This design was run with a modified .lib file in place of the original IHP SG13G2 PDK's. Gate delays, capacitances and power were changed (see the excerpt below), so these are not the results of the original IHP SG13G2. The PDK's .lef, .gds and wire RC files are unchanged.

===== src/rtl/alu_seq_pkg.sv =====
// Shared alu_seq definitions: ALU function codes, the captured ALU result record
// and a reference ALU model (only instantiated when ALU_SEQ_CHECK_EN is defined).
package alu_seq_pkg;

    localparam logic [2:0] F_AND     = 3'b000;
    localparam logic [2:0] F_OR      = 3'b001;
    localparam logic [2:0] F_ADD     = 3'b010;
    localparam logic [2:0] F_SLTU_NB = 3'b011;
    localparam logic [2:0] F_ANDN    = 3'b100;
    localparam logic [2:0] F_ORN     = 3'b101;
    localparam logic [2:0] F_SUB     = 3'b110;
    localparam logic [2:0] F_SLT     = 3'b111;

    // The tag travels next to this record; its width is a module parameter.
    typedef struct packed {
        logic [31:0] y;
        logic        zero;
    } alu_res_t;

    function automatic alu_res_t alu_model(input logic [31:0] a,
                                           input logic [31:0] b,
                                           input logic [2:0]  f);
        logic [31:0] bx;
        logic [31:0] s;
        alu_res_t    r;
        bx = f[2] ? ~b : b;
        s  = a + bx + {31'd0, f[2]};
        case (f[1:0])
            2'b00:   r.y = a & bx;
            2'b01:   r.y = a | bx;
            2'b10:   r.y = s;
            default: r.y = {31'd0, s[31]};
        endcase
        r.zero = (r.y == 32'd0);
        return r;
    endfunction

endpackage


===== src/rtl/alu_seq_fifo.sv =====
// DEPTH x W synchronous FIFO with occupancy count; head is combinational from storage.
// Caller guarantees no push when full and no pop when empty; DEPTH must be a power of two.
module alu_seq_fifo #(
    parameter int DEPTH = 4,
    parameter int W     = 8
) (
    input  logic                   clk,
    input  logic                   rst_n,
    input  logic                   push_i,
    input  logic [W-1:0]           push_dat_i,
    input  logic                   pop_i,
    output logic [W-1:0]           head_dat_o,
    output logic [$clog2(DEPTH):0] count_o
);

    localparam int AW = $clog2(DEPTH);

    logic [W-1:0]  mem_q [DEPTH];
    logic [AW-1:0] wr_ptr_q, wr_ptr_d;
    logic [AW-1:0] rd_ptr_q, rd_ptr_d;
    logic [AW:0]   count_q, count_d;

    always_comb begin
        wr_ptr_d = wr_ptr_q;
        rd_ptr_d = rd_ptr_q;
        count_d  = count_q;
        if (push_i) wr_ptr_d = wr_ptr_q + AW'(1);
        if (pop_i)  rd_ptr_d = rd_ptr_q + AW'(1);
        case ({push_i, pop_i})
            2'b10:   count_d = count_q + (AW+1)'(1);
            2'b01:   count_d = count_q - (AW+1)'(1);
            default: count_d = count_q;
        endcase
    end

    always_ff @(posedge clk or negedge rst_n) begin
        if (!rst_n) begin
            wr_ptr_q <= '0;
            rd_ptr_q <= '0;
            count_q  <= '0;
        end else begin
            wr_ptr_q <= wr_ptr_d;
            rd_ptr_q <= rd_ptr_d;
            count_q  <= count_d;
        end
    end

    // Storage needs no reset: contents are only observed through count_q.
    always_ff @(posedge clk) begin
        if (push_i) mem_q[wr_ptr_q] <= push_dat_i;
    end

    assign head_dat_o = mem_q[rd_ptr_q];
    assign count_o    = count_q;

endmodule


===== src/rtl/alu_seq.sv =====
// Command sequencer for a combinational ALU: registered issue, capture one cycle later, buffered response.
// Accept-to-rsp_valid is 2 edges; cmd_ready depends only on local occupancy. Optional model: ALU_SEQ_CHECK_EN.
module alu_seq
    import alu_seq_pkg::*;
#(
    parameter int DEPTH = 4,
    parameter int TAG_W = 4
) (
    input  logic             clk,
    input  logic             rst_n,
    input  logic             cmd_valid,
    output logic             cmd_ready,
    input  logic [31:0]      cmd_a,
    input  logic [31:0]      cmd_b,
    input  logic [2:0]       cmd_f,
    input  logic [TAG_W-1:0] cmd_tag,
    output logic [31:0]      alu_a,
    output logic [31:0]      alu_b,
    output logic [2:0]       alu_f,
    input  logic [31:0]      alu_y,
    input  logic             alu_zero,
    output logic             rsp_valid,
    input  logic             rsp_ready,
    output logic [31:0]      rsp_y,
    output logic             rsp_zero,
    output logic [TAG_W-1:0] rsp_tag,
    output logic [15:0]      op_count,
    output logic             chk_mismatch
);

    localparam int CW = $clog2(DEPTH) + 1;

    typedef struct packed {
        alu_res_t         res;
        logic [TAG_W-1:0] tag;
    } entry_t;

    logic             init_q;
    logic             issue_v_q, issue_v_d;
    logic [31:0]      alu_a_q, alu_b_q;
    logic [2:0]       alu_f_q;
    logic [TAG_W-1:0] issue_tag_q;
    logic [15:0]      op_count_q, op_count_d;
    logic [CW-1:0]    fifo_count;
    logic [CW:0]      occupancy;
    logic             cmd_fire, rsp_fire;
    entry_t           push_ent, head_ent;

    // The issue slot counts as occupied so a captured result always has a FIFO entry.
    assign occupancy = {1'b0, fifo_count} + {{CW{1'b0}}, issue_v_q};
    assign cmd_ready = init_q && (occupancy < (CW+1)'(DEPTH));
    assign cmd_fire  = cmd_valid && cmd_ready;
    assign rsp_valid = (fifo_count != '0);
    assign rsp_fire  = rsp_valid && rsp_ready;

    assign issue_v_d  = cmd_fire;
    assign op_count_d = rsp_fire ? op_count_q + 16'd1 : op_count_q;

    always_ff @(posedge clk or negedge rst_n) begin
        if (!rst_n) begin
            init_q      <= 1'b0;
            issue_v_q   <= 1'b0;
            alu_a_q     <= '0;
            alu_b_q     <= '0;
            alu_f_q     <= '0;
            issue_tag_q <= '0;
            op_count_q  <= '0;
        end else begin
            init_q     <= 1'b1;
            issue_v_q  <= issue_v_d;
            op_count_q <= op_count_d;
            if (cmd_fire) begin
                alu_a_q     <= cmd_a;
                alu_b_q     <= cmd_b;
                alu_f_q     <= cmd_f;
                issue_tag_q <= cmd_tag;
            end
        end
    end

    assign push_ent = {alu_y, alu_zero, issue_tag_q};

    alu_seq_fifo #(
        .DEPTH (DEPTH),
        .W     ($bits(entry_t))
    ) u_rsp_fifo (
        .clk        (clk),
        .rst_n      (rst_n),
        .push_i     (issue_v_q),
        .push_dat_i (push_ent),
        .pop_i      (rsp_fire),
        .head_dat_o (head_ent),
        .count_o    (fifo_count)
    );

    assign alu_a    = alu_a_q;
    assign alu_b    = alu_b_q;
    assign alu_f    = alu_f_q;
    // Unloaded storage is hidden so an empty response port reads as zero.
    assign rsp_y    = rsp_valid ? head_ent.res.y    : '0;
    assign rsp_zero = rsp_valid ? head_ent.res.zero : 1'b0;
    assign rsp_tag  = rsp_valid ? head_ent.tag      : '0;
    assign op_count = op_count_q;

`ifdef ALU_SEQ_CHECK_EN
    alu_res_t model_res;
    logic     chk_q;

    assign model_res = alu_model(alu_a_q, alu_b_q, alu_f_q);

    always_ff @(posedge clk or negedge rst_n) begin
        if (!rst_n) begin
            chk_q <= 1'b0;
        end else if (issue_v_q && (model_res != {alu_y, alu_zero})) begin
            chk_q <= 1'b1;
        end
    end

    assign chk_mismatch = chk_q;
`else
    assign chk_mismatch = 1'b0;
`endif

endmodule


===== config.mk =====
export PLATFORM = ihp-sg13g2
export DESIGN_NAME = alu_seq
export DESIGN_NICKNAME = d
export VERILOG_FILES = /design/src/rtl/alu_seq_pkg.sv /design/src/rtl/alu_seq_fifo.sv /design/src/rtl/alu_seq.sv
export SDC_FILE = /design/constraint.sdc
export NUM_CORES = 1
export LEC_CHECK = 0
export ABC_AREA = 1
export ABC_CLOCK_PERIOD_IN_PS = 900
export CAP_MARGIN = 10
export CORE_MARGIN = 25
export CORE_UTILIZATION = 56
export CTS_CLUSTER_SIZE = 6
export DETAILED_ROUTE_END_ITERATION = 6
export DONT_BUFFER_PORTS = 1
export LIB_FILES = /design/modified/sg13g2_stdcell_typ_1p20V_25C.lib
export PLACE_DENSITY = 0.78
export SYNTH_ARGS = -nofsm -noshare
export SYNTH_HDL_FRONTEND = slang
export SYNTH_HIERARCHICAL = 1
export SYNTH_SLANG_ARGS = --single-unit

===== constraint.sdc =====
create_clock -name clk -period 0.9 [get_ports clk]
set_clock_uncertainty 0.15 [all_clocks]
set_input_delay 0.045 -clock clk [delete_from_list [all_inputs] [get_ports clk]]
set_output_delay 0.045 -clock clk [all_outputs]
set_load 0.01 [all_outputs]

===== ihp-sg13g2_excerpts/config.mk =====
# From ihp-sg13g2/config.mk (excerpt)
# A value set with ?= is a default, which the design's own settings replace.
export DONT_USE_CELLS += \
sg13g2_lgcp_1 \
sg13g2_sighold \
sg13g2_slgcp_1 \
sg13g2_dfrbp_2
export CORE_MARGIN ?= 17.5
export PLACE_DENSITY ?= 0.65
export MIN_ROUTING_LAYER    ?= Metal2
export MAX_ROUTING_LAYER    ?= Metal5

===== ihp-sg13g2_excerpts/tech.lef =====
# From ihp-sg13g2/lef/sg13g2_tech.lef (excerpt)
LAYER Metal2
  TYPE ROUTING ;
  DIRECTION VERTICAL ;
  PITCH 0.48 ;
  WIDTH 0.20 ;
END Metal2
LAYER Metal3
  TYPE ROUTING ;
  DIRECTION HORIZONTAL ;
  PITCH 0.42 ;
  WIDTH 0.20 ;
END Metal3
LAYER Metal4
  TYPE ROUTING ;
  DIRECTION VERTICAL ;
  PITCH 0.48 ;
  WIDTH 0.20 ;
END Metal4
LAYER Metal5
  TYPE ROUTING ;
  DIRECTION HORIZONTAL ;
  PITCH 0.42 ;
  WIDTH 0.20 ;
END Metal5
# From ihp-sg13g2/lef/sg13g2_stdcell.lef (excerpt)
SITE CoreSite
  CLASS CORE ;
  SIZE 0.48 BY 3.78 ;
END CoreSite

===== ihp-sg13g2_excerpts/setRC.tcl =====
# From ihp-sg13g2/setRC.tcl (excerpt)
# kohm/um and pF/um, for estimates until the routed wires are extracted.
set_layer_rc -layer Metal2 -resistance 2.53519E-03 -capacitance 1.69121E-04
set_layer_rc -layer Metal3 -resistance 1.54329E-03 -capacitance 1.82832E-04
set_layer_rc -layer Metal4 -resistance 6.31424E-04 -capacitance 1.66454E-04
set_layer_rc -layer Metal5 -resistance 6.84051E-04 -capacitance 8.57431E-05
set_wire_rc -signal -resistance 2.07259E-03 -capacitance 1.73072E-04
set_wire_rc -clock -resistance 2.48603E-03 -capacitance 1.44812E-04

===== ihp-sg13g2_excerpts/modified/cells.lib =====
/* modified .lib: these are not the original PDK's values */
/* An excerpt, not the whole library; the values are the modified ones that the flow read. Cells:
   for some kinds of gate, the type with the most total area after synthesis of run 1. It also
   covers part of the worst setup path after layout of run 1. Delay tables are given for some arcs
   of that path, cut to the rows and columns near its slews and loads. The other tables are samples,
   cut to their first index points. Other cells, attributes and tables are omitted. */
/* /design/modified/sg13g2_stdcell_typ_1p20V_25C.lib (modified) */
library (sg13g2_stdcell_typ_1p20V_25C) {
  delay_model : table_lookup;
  capacitive_load_unit (1,pf);
  leakage_power_unit : "1pW";
  time_unit : "1ns";
  voltage_unit : "1V";
  nom_voltage : 1.2;
  power_lut_template (POWER_7x7ds1) {
    variable_1 : input_transition_time;
    variable_2 : total_output_net_capacitance;
  }
  lu_table_template (TIMING_DELAY_7x7ds1) {
    variable_1 : input_net_transition;
    variable_2 : total_output_net_capacitance;
  }
  power_lut_template (passive_POWER_7x1ds1) {
    variable_1 : input_transition_time;
  }
  cell (sg13g2_and2_1) {
    area : 9.072;
    cell_leakage_power : 59.1723;
    pin (X) {
      direction : "output";
      function : "(A*B)";
      max_capacitance : 0.3;
      timing () {
        related_pin : "A";
        timing_sense : positive_unate;
        timing_type : combinational;
        cell_rise (TIMING_DELAY_7x7ds1) {
          index_1 ("0.0186, 0.0966, 0.174");
          index_2 ("0.001, 0.0234, 0.039");
          values ( \
            "0.0404415, 0.0824, 0.109059", \
            "0.0600772, 0.102629, 0.129242", \
            "0.0729627, 0.116019, 0.142769" \
          );
        }
      }
    }
    pin (A) {
      direction : "input";
      capacitance : 0.00249171;
    }
    pin (B) {
      direction : "input";
      capacitance : 0.0024854;
    }
  }
  cell (sg13g2_buf_16) {
    area : 45.36;
    pin (X) {
      direction : "output";
      function : "A";
      max_capacitance : 4.8;
      timing () {
        related_pin : "A";
        timing_sense : positive_unate;
        timing_type : combinational;
        cell_fall (TIMING_DELAY_7x7ds1) {
          index_1 ("0.0186, 0.0966, 0.174");
          index_2 ("0.001, 0.3744");
          values ( \
            "0.0479734, 0.0984656", \
            "0.0761193, 0.127595", \
            "0.094807, 0.147834" \
          );
        }
      }
    }
    pin (A) {
      direction : "input";
      capacitance : 0.0129579;
    }
  }
  cell (sg13g2_buf_8) {
    area : 23.5872;
    cell_leakage_power : 270.149;
    pin (X) {
      direction : "output";
      function : "A";
      max_capacitance : 2.4;
    }
    pin (A) {
      direction : "input";
      capacitance : 0.00650999;
    }
  }
  cell (sg13g2_dfrbpq_1) {
    area : 48.9888;
    cell_leakage_power : 306.31;
    pin (Q) {
      direction : "output";
      function : "IQ";
      max_capacitance : 0.3;
    }
    pin (CLK) {
      direction : "input";
      capacitance : 0.00282507;
      internal_power () {
        rise_power (passive_POWER_7x1ds1) {
          index_1 ("0.0186, 0.0966");
          values ( \
            "0.0152446, 0.0147115" \
          );
        }
      }
    }
    pin (D) {
      direction : "input";
      capacitance : 0.00144801;
    }
    pin (RESET_B) {
      direction : "input";
      capacitance : 0.00518839;
    }
    ff (IQ,IQN) {
      clear : "RESET_B'";
      clocked_on : "CLK";
      next_state : "D";
    }
  }
  cell (sg13g2_dfrbpq_2) {
    area : 50.8032;
    pin (Q) {
      direction : "output";
      function : "IQ";
      max_capacitance : 0.6;
      timing () {
        related_pin : "CLK";
        timing_sense : non_unate;
        timing_type : rising_edge;
        cell_fall (TIMING_DELAY_7x7ds1) {
          index_1 ("0.0186, 0.0966, 0.174");
          index_2 ("0.001, 0.0468");
          values ( \
            "0.15512, 0.213127", \
            "0.190067, 0.248007", \
            "0.21361, 0.271545" \
          );
        }
      }
    }
    pin (CLK) {
      direction : "input";
      capacitance : 0.00283464;
    }
    pin (D) {
      direction : "input";
      capacitance : 0.00145175;
    }
    pin (RESET_B) {
      direction : "input";
      capacitance : 0.00523333;
    }
    ff (IQ,IQN) {
      clear : "RESET_B'";
      clocked_on : "CLK";
      next_state : "D";
    }
  }
  cell (sg13g2_inv_1) {
    area : 5.4432;
    cell_leakage_power : 27.0914;
    pin (Y) {
      direction : "output";
      function : "!(A)";
      max_capacitance : 0.3;
      timing () {
        related_pin : "A";
        timing_sense : negative_unate;
        timing_type : combinational;
        cell_fall (TIMING_DELAY_7x7ds1) {
          index_1 ("0.0186, 0.0966");
          index_2 ("0.001, 0.0234");
          values ( \
            "0.00954422, 0.0346311", \
            "0.0190484, 0.056568" \
          );
        }
      }
    }
    pin (A) {
      direction : "input";
      capacitance : 0.00255203;
    }
  }
  cell (sg13g2_mux2_1) {
    area : 18.144;
    cell_leakage_power : 93.6088;
    pin (X) {
      direction : "output";
      function : "(!S*A0)+(S*A1)";
      max_capacitance : 0.3;
      timing () {
        related_pin : "A0";
        timing_sense : positive_unate;
        timing_type : combinational;
        cell_rise (TIMING_DELAY_7x7ds1) {
          index_1 ("0.0186, 0.0966, 0.174");
          index_2 ("0.001, 0.0234, 0.039");
          values ( \
            "0.0489904, 0.092782, 0.120308", \
            "0.0710123, 0.11501, 0.142596", \
            "0.0859981, 0.13055, 0.158224" \
          );
        }
      }
    }
    pin (A0) {
      direction : "input";
      capacitance : 0.00233566;
    }
    pin (A1) {
      direction : "input";
      capacitance : 0.00242307;
    }
    pin (S) {
      direction : "input";
      capacitance : 0.00424226;
    }
  }
  cell (sg13g2_nand2_1) {
    area : 7.2576;
    cell_leakage_power : 47.1224;
    pin (Y) {
      direction : "output";
      function : "!(A*B)";
      max_capacitance : 0.3;
      internal_power () {
        related_pin : "B";
        rise_power (POWER_7x7ds1) {
          index_1 ("0.0186, 0.0966");
          index_2 ("0.001, 0.0234, 0.039");
          values ( \
            "0.00230178, 0.00247588, 0.00244675", \
            "0.00212177, 0.00231524, 0.00232138" \
          );
        }
      }
    }
    pin (A) {
      direction : "input";
      capacitance : 0.00282821;
    }
    pin (B) {
      direction : "input";
      capacitance : 0.00291856;
    }
  }
  cell (sg13g2_nand3b_1) {
    area : 12.7008;
    pin (Y) {
      direction : "output";
      function : "!(!A_N*B*C)";
      max_capacitance : 0.3;
      timing () {
        related_pin : "C";
        timing_sense : negative_unate;
        timing_type : combinational;
        cell_fall (TIMING_DELAY_7x7ds1) {
          index_1 ("0.0186, 0.0966");
          index_2 ("0.001, 0.0234, 0.039");
          values ( \
            "0.0349361, 0.11386, 0.167925", \
            "0.0494286, 0.131632, 0.185986" \
          );
        }
      }
    }
    pin (A_N) {
      direction : "input";
      capacitance : 0.00217811;
    }
    pin (B) {
      direction : "input";
      capacitance : 0.00291363;
    }
    pin (C) {
      direction : "input";
      capacitance : 0.00293004;
    }
  }
  cell (sg13g2_nor2_1) {
    area : 7.2576;
    cell_leakage_power : 35.6571;
    pin (Y) {
      direction : "output";
      function : "!(A+B)";
      max_capacitance : 0.3;
      timing () {
        related_pin : "A";
        timing_sense : negative_unate;
        timing_type : combinational;
        cell_rise (TIMING_DELAY_7x7ds1) {
          index_1 ("0.0186, 0.0966");
          index_2 ("0.001, 0.0234, 0.039");
          values ( \
            "0.0348168, 0.143521, 0.218038", \
            "0.0544568, 0.169353, 0.24412" \
          );
        }
      }
    }
    pin (A) {
      direction : "input";
      capacitance : 0.00322312;
    }
    pin (B) {
      direction : "input";
      capacitance : 0.0030942;
    }
  }
  cell (sg13g2_o21ai_1) {
    area : 9.072;
    cell_leakage_power : 91.1808;
    pin (Y) {
      direction : "output";
      function : "!((A1+A2)*B1)";
      max_capacitance : 0.3;
      timing () {
        related_pin : "A1";
        timing_sense : negative_unate;
        timing_type : combinational;
        cell_rise (TIMING_DELAY_7x7ds1) {
          index_1 ("0.0186, 0.0966, 0.174");
          index_2 ("0.001, 0.0234");
          values ( \
            "0.0561469, 0.187847", \
            "0.0800926, 0.215067", \
            "0.0956626, 0.238363" \
          );
        }
      }
      internal_power () {
        related_pin : "B1";
        rise_power (POWER_7x7ds1) {
          index_1 ("0.0186, 0.0966");
          index_2 ("0.001, 0.0234, 0.039");
          values ( \
            "0.00253743, 0.0033069, 0.00329548", \
            "0.00230764, 0.00295326, 0.00301165" \
          );
        }
      }
    }
    pin (A1) {
      direction : "input";
      capacitance : 0.00343898;
    }
    pin (A2) {
      direction : "input";
      capacitance : 0.00340741;
    }
    pin (B1) {
      direction : "input";
      capacitance : 0.00327382;
    }
  }
  cell (sg13g2_tiehi) {
    area : 7.2576;
    cell_leakage_power : 27.2911;
    pin (L_HI) {
      direction : "output";
      function : "1";
    }
  }
  cell (sg13g2_xnor2_1) {
    area : 14.5152;
    cell_leakage_power : 97.3835;
    pin (Y) {
      direction : "output";
      function : "!(A^B)";
      max_capacitance : 0.3;
      timing () {
        related_pin : "A";
        timing_sense : non_unate;
        timing_type : combinational;
        cell_rise (TIMING_DELAY_7x7ds1) {
          index_1 ("0.0186, 0.0966, 0.174");
          index_2 ("0.001, 0.0234");
          values ( \
            "0.042429, 0.145404", \
            "0.0639115, 0.170495", \
            "0.0772568, 0.192166" \
          );
        }
      }
    }
    pin (A) {
      direction : "input";
      capacitance : 0.00410391;
    }
    pin (B) {
      direction : "input";
      capacitance : 0.00371447;
    }
  }
}

# results with the modified .lib
# Use of the excerpt's cells after synthesis of run 1
[synth_cells_by_type]
columns = ["cell", "n", "total_area_um2"]
rows = [
  ["dfrbpq_1", 244, 11953.3],
  ["nand2_1", 289, 2097.4],
  ["o21ai_1", 148, 1342.7],
  ["mux2_1", 71, 1288.2],
  ["inv_1", 107, 582.4],
  ["buf_8", 15, 353.8],
  ["and2_1", 37, 335.7],
  ["xnor2_1", 14, 203.2],
  ["nor2_1", 2, 14.5],
  ["tiehi", 2, 14.5],
  ["nand3b_1", 1, 12.7],
  ["other types (10)", 237, 2262.6],
  ["all cells", 1167, 20461.0],
]

# Slew, load and delay along the final worst setup path of run 1
# Loads are pin plus wire capacitance. Wire resistance can move a delay away from a plain table lookup.
[layout_path_start]
path_kind = "register -> register"
launch_clock_arrival_ns = 0.2092
[layout_path_arcs]
columns = ["cell", "pins", "edges", "input_wire_delay_ns", "input_transition_ns", "fanout", "load_pF", "cell_delay_ns", "out_arrival_ns"]
rows = [
  ["dfrbpq_2", "CLK to Q", "rise to fall", 0.0000, 0.0183, 2, 0.0203, 0.1792, 0.3884],
  ["inv_2", "A to Y", "fall to rise", 0.0005, 0.0408, 1, 0.0097, 0.0174, 0.4064],
  ["nand3b_1", "C to Y", "rise to fall", 0.0002, 0.0144, 2, 0.0172, 0.0909, 0.4974],
  ["buf_2", "A to X", "fall to fall", 0.0001, 0.0940, 1, 0.0115, 0.0839, 0.5814],
  ["nand2_2", "A to Y", "fall to rise", 0.0002, 0.0244, 2, 0.0149, 0.0246, 0.6063],
  ["inv_4", "A to Y", "rise to fall", 0.0001, 0.0266, 3, 0.0255, 0.0158, 0.6222],
  ["buf_8", "A to X", "fall to fall", 0.0004, 0.0126, 1, 0.0132, 0.0490, 0.6716],
  ["buf_16", "A to X", "fall to fall", 0.0001, 0.0154, 5, 0.0464, 0.0527, 0.7244],
  ["nand2_1", "B to Y", "fall to rise", 0.0012, 0.0184, 4, 0.0212, 0.0486, 0.7742],
  ["inv_1", "A to Y", "rise to fall", 0.0002, 0.0556, 1, 0.0109, 0.0276, 0.8020],
  ["nand2_1", "B to Y", "fall to rise", 0.0002, 0.0219, 2, 0.0177, 0.0436, 0.8458],
  ["nand3_1", "A to Y", "rise to fall", 0.0004, 0.0477, 1, 0.0111, 0.0677, 0.9140],
  ["nand2_1", "B to Y", "fall to rise", 0.0002, 0.0662, 1, 0.0050, 0.0321, 0.9463],
  ["inv_1", "A to Y", "rise to fall", 0.0000, 0.0241, 1, 0.0058, 0.0158, 0.9622],
]
[layout_capture]
arrival_time_ns = 0.9623
required_time_ns = 0.8544
slack_ns = -0.1079

# results with the modified .lib
==> reports/metrics.cfg, run 1 <==
[status]
run_status=complete, but fails checks
violations=hold timing, setup timing

[die]
die_w_um=241
rows=50
die_area_sq_um=58200
fp.dieH_um=241
core_area_sq_um=36000
boundaryPins=231
num_tap_cells=0
initial_core_util=0.568

[route]
drt.antenna.violating_nets=0
avgViaCountPerCell=5.86
wl_um=50700
vias=9379
first_pass_iters=5
wl_per_cell_um=31.7
drt_iter0_markers=685
drcViolationCount=0

[critical_path]
max_stage_delay_ps=180
crit_path_cell_trace=inv_2 -> nand3b_1 -> buf_2 -> nand2_2 -> inv_4 -> buf_8 -> buf_16 -> nand2_1 -> inv_1 -> nand2_1 -> nand3_1 -> nand2_1 -> inv_1
critPathKind=reg2reg
arrival_ps=960
crit_fanout=5
worstSetupEndpointType=flop
cp_common_cell=nand2_1
cpMaxStageDelayCell=dfrbpq_2
worstPathRequired_ps=850
startpoint_type=flop

[sta]
drv_fanout=0
finalSetupTns_ps=-5650
finalHoldViolCount=96
finalMaxSlewViolations=0
tightest_slew_ps=172
setup_viol=125
max-slew-margin-rel=0.931
max_freq_ghz=0.992
fin_crit_ps=1010
whs_ps=-216
finalWorstSetupSlack_ps=-108
fin_crit_sh=1.12
rsz0062_at_grt=yes

[pwr]
ir_worst_vdd_mv=51.3
power.density_nw_per_um2=2180
leakagePower_nw=383

[place]
routabilityCongestion=0.636
place_area_sq_um=21800
hpwlAfterDp_um=30200
pre_cts_ws_ps=-3.38
io_buffers=0

[clock_network]
htreeDepth=3
cts_sinks=244
cts.hold.buffers_added=106
clockBufferDepth=3
numCtsBuffers=50
root_buffer=buf_8
clk_latency_ps=210
cts_tree=done
cts.reportedPaths.clkPinSlew_ps=20

[grt]
grt_pass1_wl_um=68200
gr-total-overflow=0
grt_pass1_vias=9176
antenna_found_initial=0
grt_usage=0.102
grt_max_degree=97

[final_layout]
multi_input_area_sq_um=7110
final_area_sq_um=28200
n_fill_cell=1259
final_cell_mix=251 x nand2_1, 234 x dfrbpq_1, 149 x tiehi
antennaDiodeCount=0
final_common_cell=nand2_1
layout-drive-gt1-share=0.172
syn2layout_area_growth_pct=38.0
finalNetCount=1702
regArea_sq_um=12000

[job]
maxCapViolCount=0

[synthesis]
syn_inst=1167
synth-seq-cells=244
syn-cell-area_sq_um=20500
ys.flop_type=dfrbpq_1
synth_warnings=4
postSynthAreaPerCell_sq_um=17.5
synth_area_leader_cell=dfrbpq_1
netlist.area_leader.share=0.584
ys_seq_area_frac=0.584
synth.area.top_cells=dfrbpq_1 58%, nand2_1 10%, o21ai_1 6.6%
yosysUniqueCellTypes=21

[min_path]
hold_path_class=in2async

==> synthesized netlist by cell type (14+ instances only) <==
master,instances
and2_1,37
dfrbpq_1,244
inv_1,107
mux2_1,71
xnor2_1,14
nand3_1,87
nand2_1,289
buf_2,32
nand2b_1,74
buf_4,16
buf_8,15
o21ai_1,148
==> logic make-up (layout without fill, tap and decap cells) <==
group	count (synthesis)	after routing	synth area share
AO/OA/AOI/OAI	148	148	0.0656
XOR/XNOR	18	18	0.0128
buffers and inverters	180	466	0.0748
flip-flops	244	244	0.584
multiplexers	71	71	0.0630
other	3	150	0.00106
AND/OR/NAND/NOR	503	503	0.199
==> through the flow <==
stage	std cells	hold WS (ps)	util	total power, W
final	1600	-216	0.784	0.0614
after CTS	1572	-200	0.746	0.0588
after global placement	1393	-12.3	0.604	0.0426
after floorplan	1314	-15.7	-	0.0399
after detailed placement	1393	-12.1	0.604	0.0431
after global routing	1600	-214	0.784	0.0636
==> layout make-up <==
cell class | instances | area share
sequential | 244 | 0.424
timing repair buffer | 300 | 0.176
inverter | 108 | 0.0241
clock buffer | 58 | 0.0854
tie | 150 | 0.0385
multi-input combinational | 740 | 0.252
==> worst max-delay path: cells and delay by family (launching register included) <==
family,cells,cell delay [ps]
buffers and inverters,7,270
flip-flops,1,180
AND/OR/NAND/NOR,6,300
==> flip-flops by register name, indices dropped and copies added, names as in the netlist <==
name and count:
u_rsp_fifo/count_o 3, op_count 16, alu_a 32, issue_v_q 1, u_rsp_fifo/rd_ptr_q 2, u_rsp_fifo/wr_ptr_q 2, issue_tag_q 4, init_q 1
u_rsp_fifo/mem_q 148, alu_b 32, alu_f 3
==> worst paths after layout <==
kind	start	to	slack, ps	cells after the start
min	rst_n	op_count[2]$_DFFE_PN0P_	-220	0
min reg2reg	u_rsp_fifo/mem_q[1][5]$_DFFE_PP_	u_rsp_fifo/mem_q[1][5]$_DFFE_PP_	90	2
min in group clk	cmd_b[29]	alu_b[29]$_DFFE_PN0P_	60	2
max	u_rsp_fifo/count_o[0]$_DFFE_PN0P_	u_rsp_fifo/count_o[2]$_DFFE_PN0P_	-110	13
max reg2reg	u_rsp_fifo/count_o[0]$_DFFE_PN0P_	u_rsp_fifo/count_o[2]$_DFFE_PN0P_	-110	13
max in group asynchronous	rst_n	alu_a[29]$_DFFE_PN0P_	720	0
==> power by group <==
part	internal [W]	switching (W)	total (W)
logic	0.00920	0.00673	0.0159
clock network	0.00965	0.00351	0.0132
registers	0.0296	0.00270	0.0323
total	0.0485	0.0129	0.0614
==> layer usage <==
layer	vias to the layer above	wire, um	global-route usage
Metal1	4628	-	-
Metal2	4454	27600	0.265
Metal3	297	20600	0.152
Metal4	0	2510	0.00261
Metal5	-	0	0
==> what timing repair did <==
item	in CTS	in global routing
gates resized for setup	152	151
endpoints found under the setup margin	48	201
pin swaps	23	38
setup buffers	15	32
endpoints found under the hold margin	321	96
Note: power is estimated with default switching activity, not from simulation.
==> inputs of run 2 (changes only) <==
--- a/config.mk
+++ b/config.mk
@@ -15,7 +15,9 @@
 export DONT_BUFFER_PORTS = 1
 export LIB_FILES = /design/modified/sg13g2_stdcell_typ_1p20V_25C.lib
 export PLACE_DENSITY = 0.78
+export SETUP_SLACK_MARGIN = 0.02
 export SYNTH_ARGS = -nofsm -noshare
 export SYNTH_HDL_FRONTEND = slang
 export SYNTH_HIERARCHICAL = 1
 export SYNTH_SLANG_ARGS = --single-unit
+export TNS_END_PERCENT = 20
# results with the modified .lib
==> run 2 against run 1 <==
Against the previous run: the run still ends with hold timing, setup timing unresolved; utilization down 1.3 points; sequential power about the same; final area down 1.7%; critical path depth down 2; non-clock buffer count down 13; count of clock-buffer cells in the layout unchanged; critical endpoint is now op_count[12]$_DFFE_PN0P_; via count down 0.77%; sequential share of layout area up 0.72 points; register-to-register slack worse by 30 ps.
==> reports/metrics.cfg, run 2 (synthesis results as in run 1) <==
[status]
run_status=complete, but fails checks
violations=hold timing, setup timing

[place]
io_buffers=0  ; unchanged
hpwlAfterDp_um=30200  ; unchanged
place_area_sq_um=21800  ; unchanged
pre_cts_ws_ps=-3.38  ; unchanged
routabilityCongestion=0.636  ; unchanged

[clock_network]
htreeDepth=3  ; unchanged
cts_tree=done
root_buffer=buf_8
numCtsBuffers=50  ; unchanged
cts.reportedPaths.clkPinSlew_ps=20  ; about the same
clockBufferDepth=3  ; unchanged
cts.hold.buffers_added=106  ; unchanged
cts_sinks=244  ; unchanged
clk_latency_ps=210  ; about the same

[sta]
rsz0062_at_grt=yes
fin_crit_ps=1040  ; +32.1 ps
fin_crit_sh=1.16  ; +0.0357
finalWorstSetupSlack_ps=-140  ; -32.1 ps
tightest_slew_ps=184  ; +12.2 ps
finalMaxSlewViolations=0  ; unchanged
whs_ps=-216  ; +0.309 ps
setup_viol=59  ; -53%
drv_fanout=0  ; unchanged
max-slew-margin-rel=0.926  ; -0.00488
max_freq_ghz=0.962  ; -3.1%
finalHoldViolCount=96  ; unchanged

[route]
avgViaCountPerCell=5.86  ; about the same
dr_wl_metal4_um=2150  ; -14%
drt_iter0_markers=603  ; -12%
drcViolationCount=0  ; unchanged
drt-metal2-wl_um=27000  ; -2.3%
wl_per_cell_um=30.9  ; -2.7%
first_pass_iters=4  ; -1
drt.antenna.violating_nets=0  ; unchanged
vias=9307  ; -0.77%
wl_um=49000  ; -3.5%
wl_metal3_um=19800  ; -3.8%

[critical_path]
worstRegToRegCells=11  ; -2
worstPathRequired_ps=850  ; about the same
worstReg2RegStart=op_count[3]$_DFFE_PN0P_
reg2reg_to=op_count[12]$_DFFE_PN0P_
crit_fanout=2  ; -3
r2r_slack_ps=-140  ; -30 ps
startpoint_type=flop
arrival_ps=990  ; +30 ps
critPathKind=reg2reg
worstSetupEndpointType=flop

[grt]
grt_pass1_wl_um=69100  ; +1.3%
antenna_found_initial=0  ; unchanged
grt_usage=0.103  ; +0.00154
top_usage_layer=Metal2
metal4_usage=0.00164  ; -0.000971
gr-total-overflow=0  ; unchanged
grt_pass1_vias=9199  ; +0.25%
metal2_usage=0.273  ; +0.00792
metal3_usage=0.152  ; unchanged
grt_max_degree=97  ; unchanged

[die]
fp.dieH_um=241  ; unchanged
die_w_um=241  ; unchanged
boundaryPins=231  ; unchanged
initial_core_util=0.568  ; unchanged
rows=50  ; unchanged
num_tap_cells=0  ; unchanged
die_area_sq_um=58200  ; unchanged
core_area_sq_um=36000  ; unchanged

[final_layout]
n_fill_cell=1348  ; +7.1%
regMostFlops=u_rsp_fifo/mem_q
final_cell_mix=255 x nand2_1, 234 x dfrbpq_1, 149 x tiehi
regArea_sq_um=12000  ; unchanged
final_area_sq_um=27800  ; -1.7%
multi_input_area_sq_um=7100  ; -0.18%
layout-drive-gt1-share=0.166  ; -0.00615
largest_reg_flops=148  ; unchanged
antennaDiodeCount=0  ; unchanged
finalNetCount=1689  ; -0.76%
syn2layout_area_growth_pct=35.7
final_common_cell=nand2_1

[pwr]
power.density_nw_per_um2=2190  ; +0.68%
ir_worst_vdd_mv=69.6  ; +36%
leakagePower_nw=388  ; +1.4%

[min_path]
hold_path_class=in2async

[job]
maxCapViolCount=0  ; unchanged

==> run 2: cell count changes in the layout (fill, tap and decap cells not counted), sizes merged <==
cell / change
buf: -13
==> run 2: how the worst max path moves through the flow <==
stage / startpoint / to / slack (ps) / cells after the start
3_5_place_dp: issue_v_q$_DFF_PN0_ / issue_tag_q[3]$_DFFE_PN0P_ / -3 / 7
3_3_place_gp: issue_v_q$_DFF_PN0_ / alu_a[16]$_DFFE_PN0P_ / 9 / 7
4_1_cts: u_rsp_fifo/rd_ptr_q[0]$_DFFE_PN0P_ / rsp_y[3] / -60 / 8
5_1_grt: op_count[3]$_DFFE_PN0P_ / op_count[12]$_DFFE_PN0P_ / -190 / 11
2_1_floorplan: op_count[2]$_DFFE_PN0P_ / op_count[15]$_DFFE_PN0P_ / 60 / 12
6_report: op_count[3]$_DFFE_PN0P_ / op_count[12]$_DFFE_PN0P_ / -140 / 11
==> run 2: layout make-up <==
type	count	area share
clock buffer	58	0.0869
inverter	108	0.0241
multi-input combinational	740	0.256
sequential	244	0.431
tie	150	0.0392
timing repair buffer	287	0.163
==> run 2: report_power, final <==
part           switching, W  internal, W
Combinational       0.00652      0.00885
Clock               0.00349      0.00965
Sequential          0.00266       0.0296
==> run 2: metrics by stage <==
step / total power [W] / utilization / std cells / hold slack [ps] / setup TNS [ps]
after floorplan: 0.0399 / - / 1314 / -15.7 / 0
after global placement: 0.0426 / 0.604 / 1393 / -12.3 / 0
after detailed placement: 0.0431 / 0.604 / 1393 / -12.1 / -7.61
after CTS: 0.0586 / 0.743 / 1566 / -200 / -2220
after global routing: 0.0630 / 0.771 / 1587 / -214 / -6930
final: 0.0608 / 0.771 / 1587 / -216 / -2080
==> run 2: repair_timing <==
| action | 4_1_cts | 5_1_grt |
|---|---|---|
| setup buffers | 9 | 22 |
| pin swaps | 23 | 26 |
| endpoints found under the hold margin | 321 | 96 |
| endpoints found under the setup margin | 90 | 236 |
| resized for setup | 138 | 135 |
==> run 2: routing by layer <==
| layer | share of wire | vias to the layer above |
|---|---|---|
| Metal1 | - | 4619 |
| Metal4 | 0.044 | 2 |
| Metal5 | 0.00043 | - |
| Metal3 | 0.40 | 306 |
| Metal2 | 0.55 | 4380 |
==> run 2: critical path: stages (launching register included) <==
cell      delay (ps)
dfrbpq_2         180
nand2_2           50
inv_2             20
nand4_1          100
inv_1             50
nand4_1          120
inv_1             40
nand4_1           60
inv_1             20
buf_1             40
nand2_1           30
xnor2_1           60
==> inputs of run 3 (changes only) <==
--- a/config.mk
+++ b/config.mk
@@ -9,13 +9,14 @@
 export ABC_CLOCK_PERIOD_IN_PS = 900
 export CAP_MARGIN = 10
 export CORE_MARGIN = 25
-export CORE_UTILIZATION = 56
+export CORE_UTILIZATION = 57
+export CTS_BUF_LIST = sg13g2_buf_4
 export CTS_CLUSTER_SIZE = 6
 export DETAILED_ROUTE_END_ITERATION = 6
 export DONT_BUFFER_PORTS = 1
 export LIB_FILES = /design/modified/sg13g2_stdcell_typ_1p20V_25C.lib
-export PLACE_DENSITY = 0.78
-export SETUP_SLACK_MARGIN = 0.02
+export PLACE_DENSITY = 0.79
+export SETUP_SLACK_MARGIN = 0.1
 export SYNTH_ARGS = -nofsm -noshare
 export SYNTH_HDL_FRONTEND = slang
 export SYNTH_HIERARCHICAL = 1
# results with the modified .lib
==> run 3 against run 2 <==
Against the previous run: the flow still finishes with violations (hold timing, setup timing); count of clock-buffer cells in the layout is 35 higher; worst hold slack worse by 77 ps; flip-flop and latch count stayed put; critical endpoint is now op_count[15]$_DFFE_PN0P_; first-iteration DRC count is 110% higher; non-clock buffer count is 114 higher; clock power is 42% lower; largest power group unchanged; utilization is 10 points higher.
==> reports/metrics.cfg, run 3 (synthesis results as in run 1) <==
[sta]
fin_crit_sh=1.30  ; +0.141
whs_ps=-293  ; -77.3 ps
rsz0062_at_grt=yes
finalHoldViolCount=96  ; unchanged
fin_crit_ps=1170  ; +127 ps
finalMaxSlewViolations=0  ; unchanged
setup_viol=143  ; +140%
finalWorstSetupSlack_ps=-267  ; -127 ps
max_freq_ghz=0.857  ; -11%
max-slew-margin-rel=0.923  ; -0.00390
tightest_slew_ps=194  ; +9.78 ps
drv_fanout=0  ; unchanged

[clock_network]
htreeDepth=3  ; unchanged
root_buffer=buf_4
numCtsBuffers=61  ; +22%
clockBufferDepth=3  ; unchanged
clk_latency_ps=290  ; +80 ps
cts.reportedPaths.clkPinSlew_ps=40  ; +20 ps
cts_tree=done
cts_sinks=244  ; unchanged

[die]
initial_core_util=0.586  ; +0.0175
die_area_sq_um=57300  ; -1.4%
num_tap_cells=0  ; unchanged
fp.dieH_um=239  ; -0.70%
die_w_um=239  ; -0.70%
rows=49  ; -2.0%
core_area_sq_um=34900  ; -3.0%
boundaryPins=231  ; unchanged

[final_layout]
antennaDiodeCount=0  ; unchanged
finalNetCount=1814  ; +7.4%
syn2layout_area_growth_pct=49.4
largest_reg_flops=148  ; unchanged
n_fill_cell=891  ; -34%
regMostFlops=u_rsp_fifo/mem_q
final_cell_mix=230 x dfrbpq_1, 226 x nand2_1, 195 x dlygate4sd3_1
final_common_cell=dfrbpq_1
final_area_sq_um=30600  ; +10%
layout-drive-gt1-share=0.229  ; +0.0638
stdcell_count=1743  ; +9.8%

[job]
maxCapViolCount=0  ; unchanged

[route]
vias=11200  ; +21%
wl_metal3_um=24600  ; +24%
dr_wl_metal4_um=8180  ; +280%
drcViolationCount=0  ; unchanged
drt.antenna.violating_nets=0  ; unchanged
drt_iter0_markers=1242  ; +110%
avgViaCountPerCell=6.45  ; +10%
drt-metal2-wl_um=34000  ; +26%
wl_per_cell_um=38.3  ; +24%
wl_um=66800  ; +36%
first_pass_iters=4  ; unchanged

[min_path]
hold_path_class=in2async

[grt]
grt_usage=0.133  ; +0.0294
grt_pass1_wl_um=85400  ; +24%
grt_max_degree=97  ; unchanged
gr-total-overflow=0  ; unchanged
antenna_found_initial=0  ; unchanged
grt_pass1_vias=10200  ; +11%

[place]
pre_cts_ws_ps=-34.8  ; -31.4 ps
routabilityCongestion=0.658  ; +3.5%
io_buffers=0  ; unchanged
hpwlAfterDp_um=30900  ; +2.2%
dpl.cell_count=1401  ; +0.57%
place_area_sq_um=21800  ; +0.27%

[critical_path]
startpoint_type=flop
worstSetupEndpointType=flop
crit_fanout=6  ; +4
critPathKind=reg2reg
worstPathRequired_ps=930  ; +80 ps
cp_common_cell=nand4_1
arrival_ps=1200  ; +210 ps
cpMaxStageDelayCell=dfrbpq_2
max_stage_delay_ps=180  ; about the same
crit_path_cell_trace=buf_2 -> inv_2 -> nand3b_1 -> buf_2 -> nand2_2 -> inv_4 -> nand4_1 -> inv_1 -> nand4_1 -> inv_1 -> nand4_1 -> nand2_1 -> nand2_2 -> inv_2

[pwr]
leakagePower_nw=312  ; -20%
ir_worst_vdd_mv=44.7  ; -36%
power.density_nw_per_um2=1900  ; -13%
p_total_w=0.0582  ; -4.4%

[status]
violations=hold timing, setup timing
run_status=complete, but fails checks

[run 3: changes by cell type in the layout (fill, tap and decap cells not counted), moves of 26 or more]
cell,change
buf_8,+26
buf_4,+75
nand2_2,+29
nand2_1,-29
buf_1,-30
dlygate4sd3_1,+89
[run 3: layout make-up]
cell class	instances	area, sq um	share of cell area
Tie cell	150	1090	0.0356
Timing Repair Buffer	401	8180	0.268
Clock inverter	7	50.8	0.00166
Sequential cell	244	12000	0.392
Multi-Input combinational cell	740	7200	0.236
Inverter	108	708	0.0232
Clock buffer	93	1350	0.0442
[run 3: path summary, 6_finish.rpt]
check / from / end / slack (ps) / cells past startpoint
max: u_rsp_fifo/count_o[0]$_DFFE_PN0P_ / op_count[15]$_DFFE_PN0P_ / -270 / 14
min: rst_n / op_count[3]$_DFFE_PN0P_ / -290 / 0
max reg2reg: u_rsp_fifo/count_o[0]$_DFFE_PN0P_ / op_count[15]$_DFFE_PN0P_ / -270 / 14
min reg2reg: u_rsp_fifo/mem_q[1][23]$_DFFE_PP_ / u_rsp_fifo/mem_q[1][23]$_DFFE_PP_ / 100 / 2
max in group asynchronous: rst_n / alu_a[29]$_DFFE_PN0P_ / 770 / 0
min in group clk: alu_y[9] / u_rsp_fifo/mem_q[3][14]$_DFFE_PP_ / 20 / 3
[run 3: routing by layer]
| metal | part of all wire | vias to the layer above | global-route usage |
|---|---|---|---|
| Metal3 | 0.37 | 858 | 0.175 |
| Metal5 | 0.00079 | - | 0 |
| Metal2 | 0.51 | 5470 | 0.352 |
| Metal1 | - | 4904 | - |
| Metal4 | 0.12 | 10 | 0.0258 |
[run 3: critical path, delay by kind of cell, from the launching register on]
family	cells	cell delay [ps]
flops	1	180
simple gates	7	420
buf+inv	7	300
[run 3: power breakdown]
group / total [W] / switching (W) / internal (W)
combinational: 0.0179 / 0.00795 / 0.0100
sequential: 0.0327 / 0.00313 / 0.0296
clock: 0.00755 / 0.00324 / 0.00431
[run 3: stage by stage]
stage / hold WS, ps / util / TNS (ps)
5_1_grt: -285 / 0.875 / -20760
3_5_place_dp: -11.5 / 0.625 / -539
6_report: -293 / 0.875 / -17530
3_3_place_gp: -12.3 / 0.625 / -39.8
2_1_floorplan: -15.7 / - / 0
4_1_cts: -257 / 0.841 / -4050
[run 3: what timing repair did]
action | in CTS | in global routing
resized for setup | 391 | 115
setup buffers | 18 | 29
setup endpoints to repair | 269 | 292
endpoints found under the hold margin | 321 | 104
pin swaps | 134 | 154
hold buffers | 187 | 8
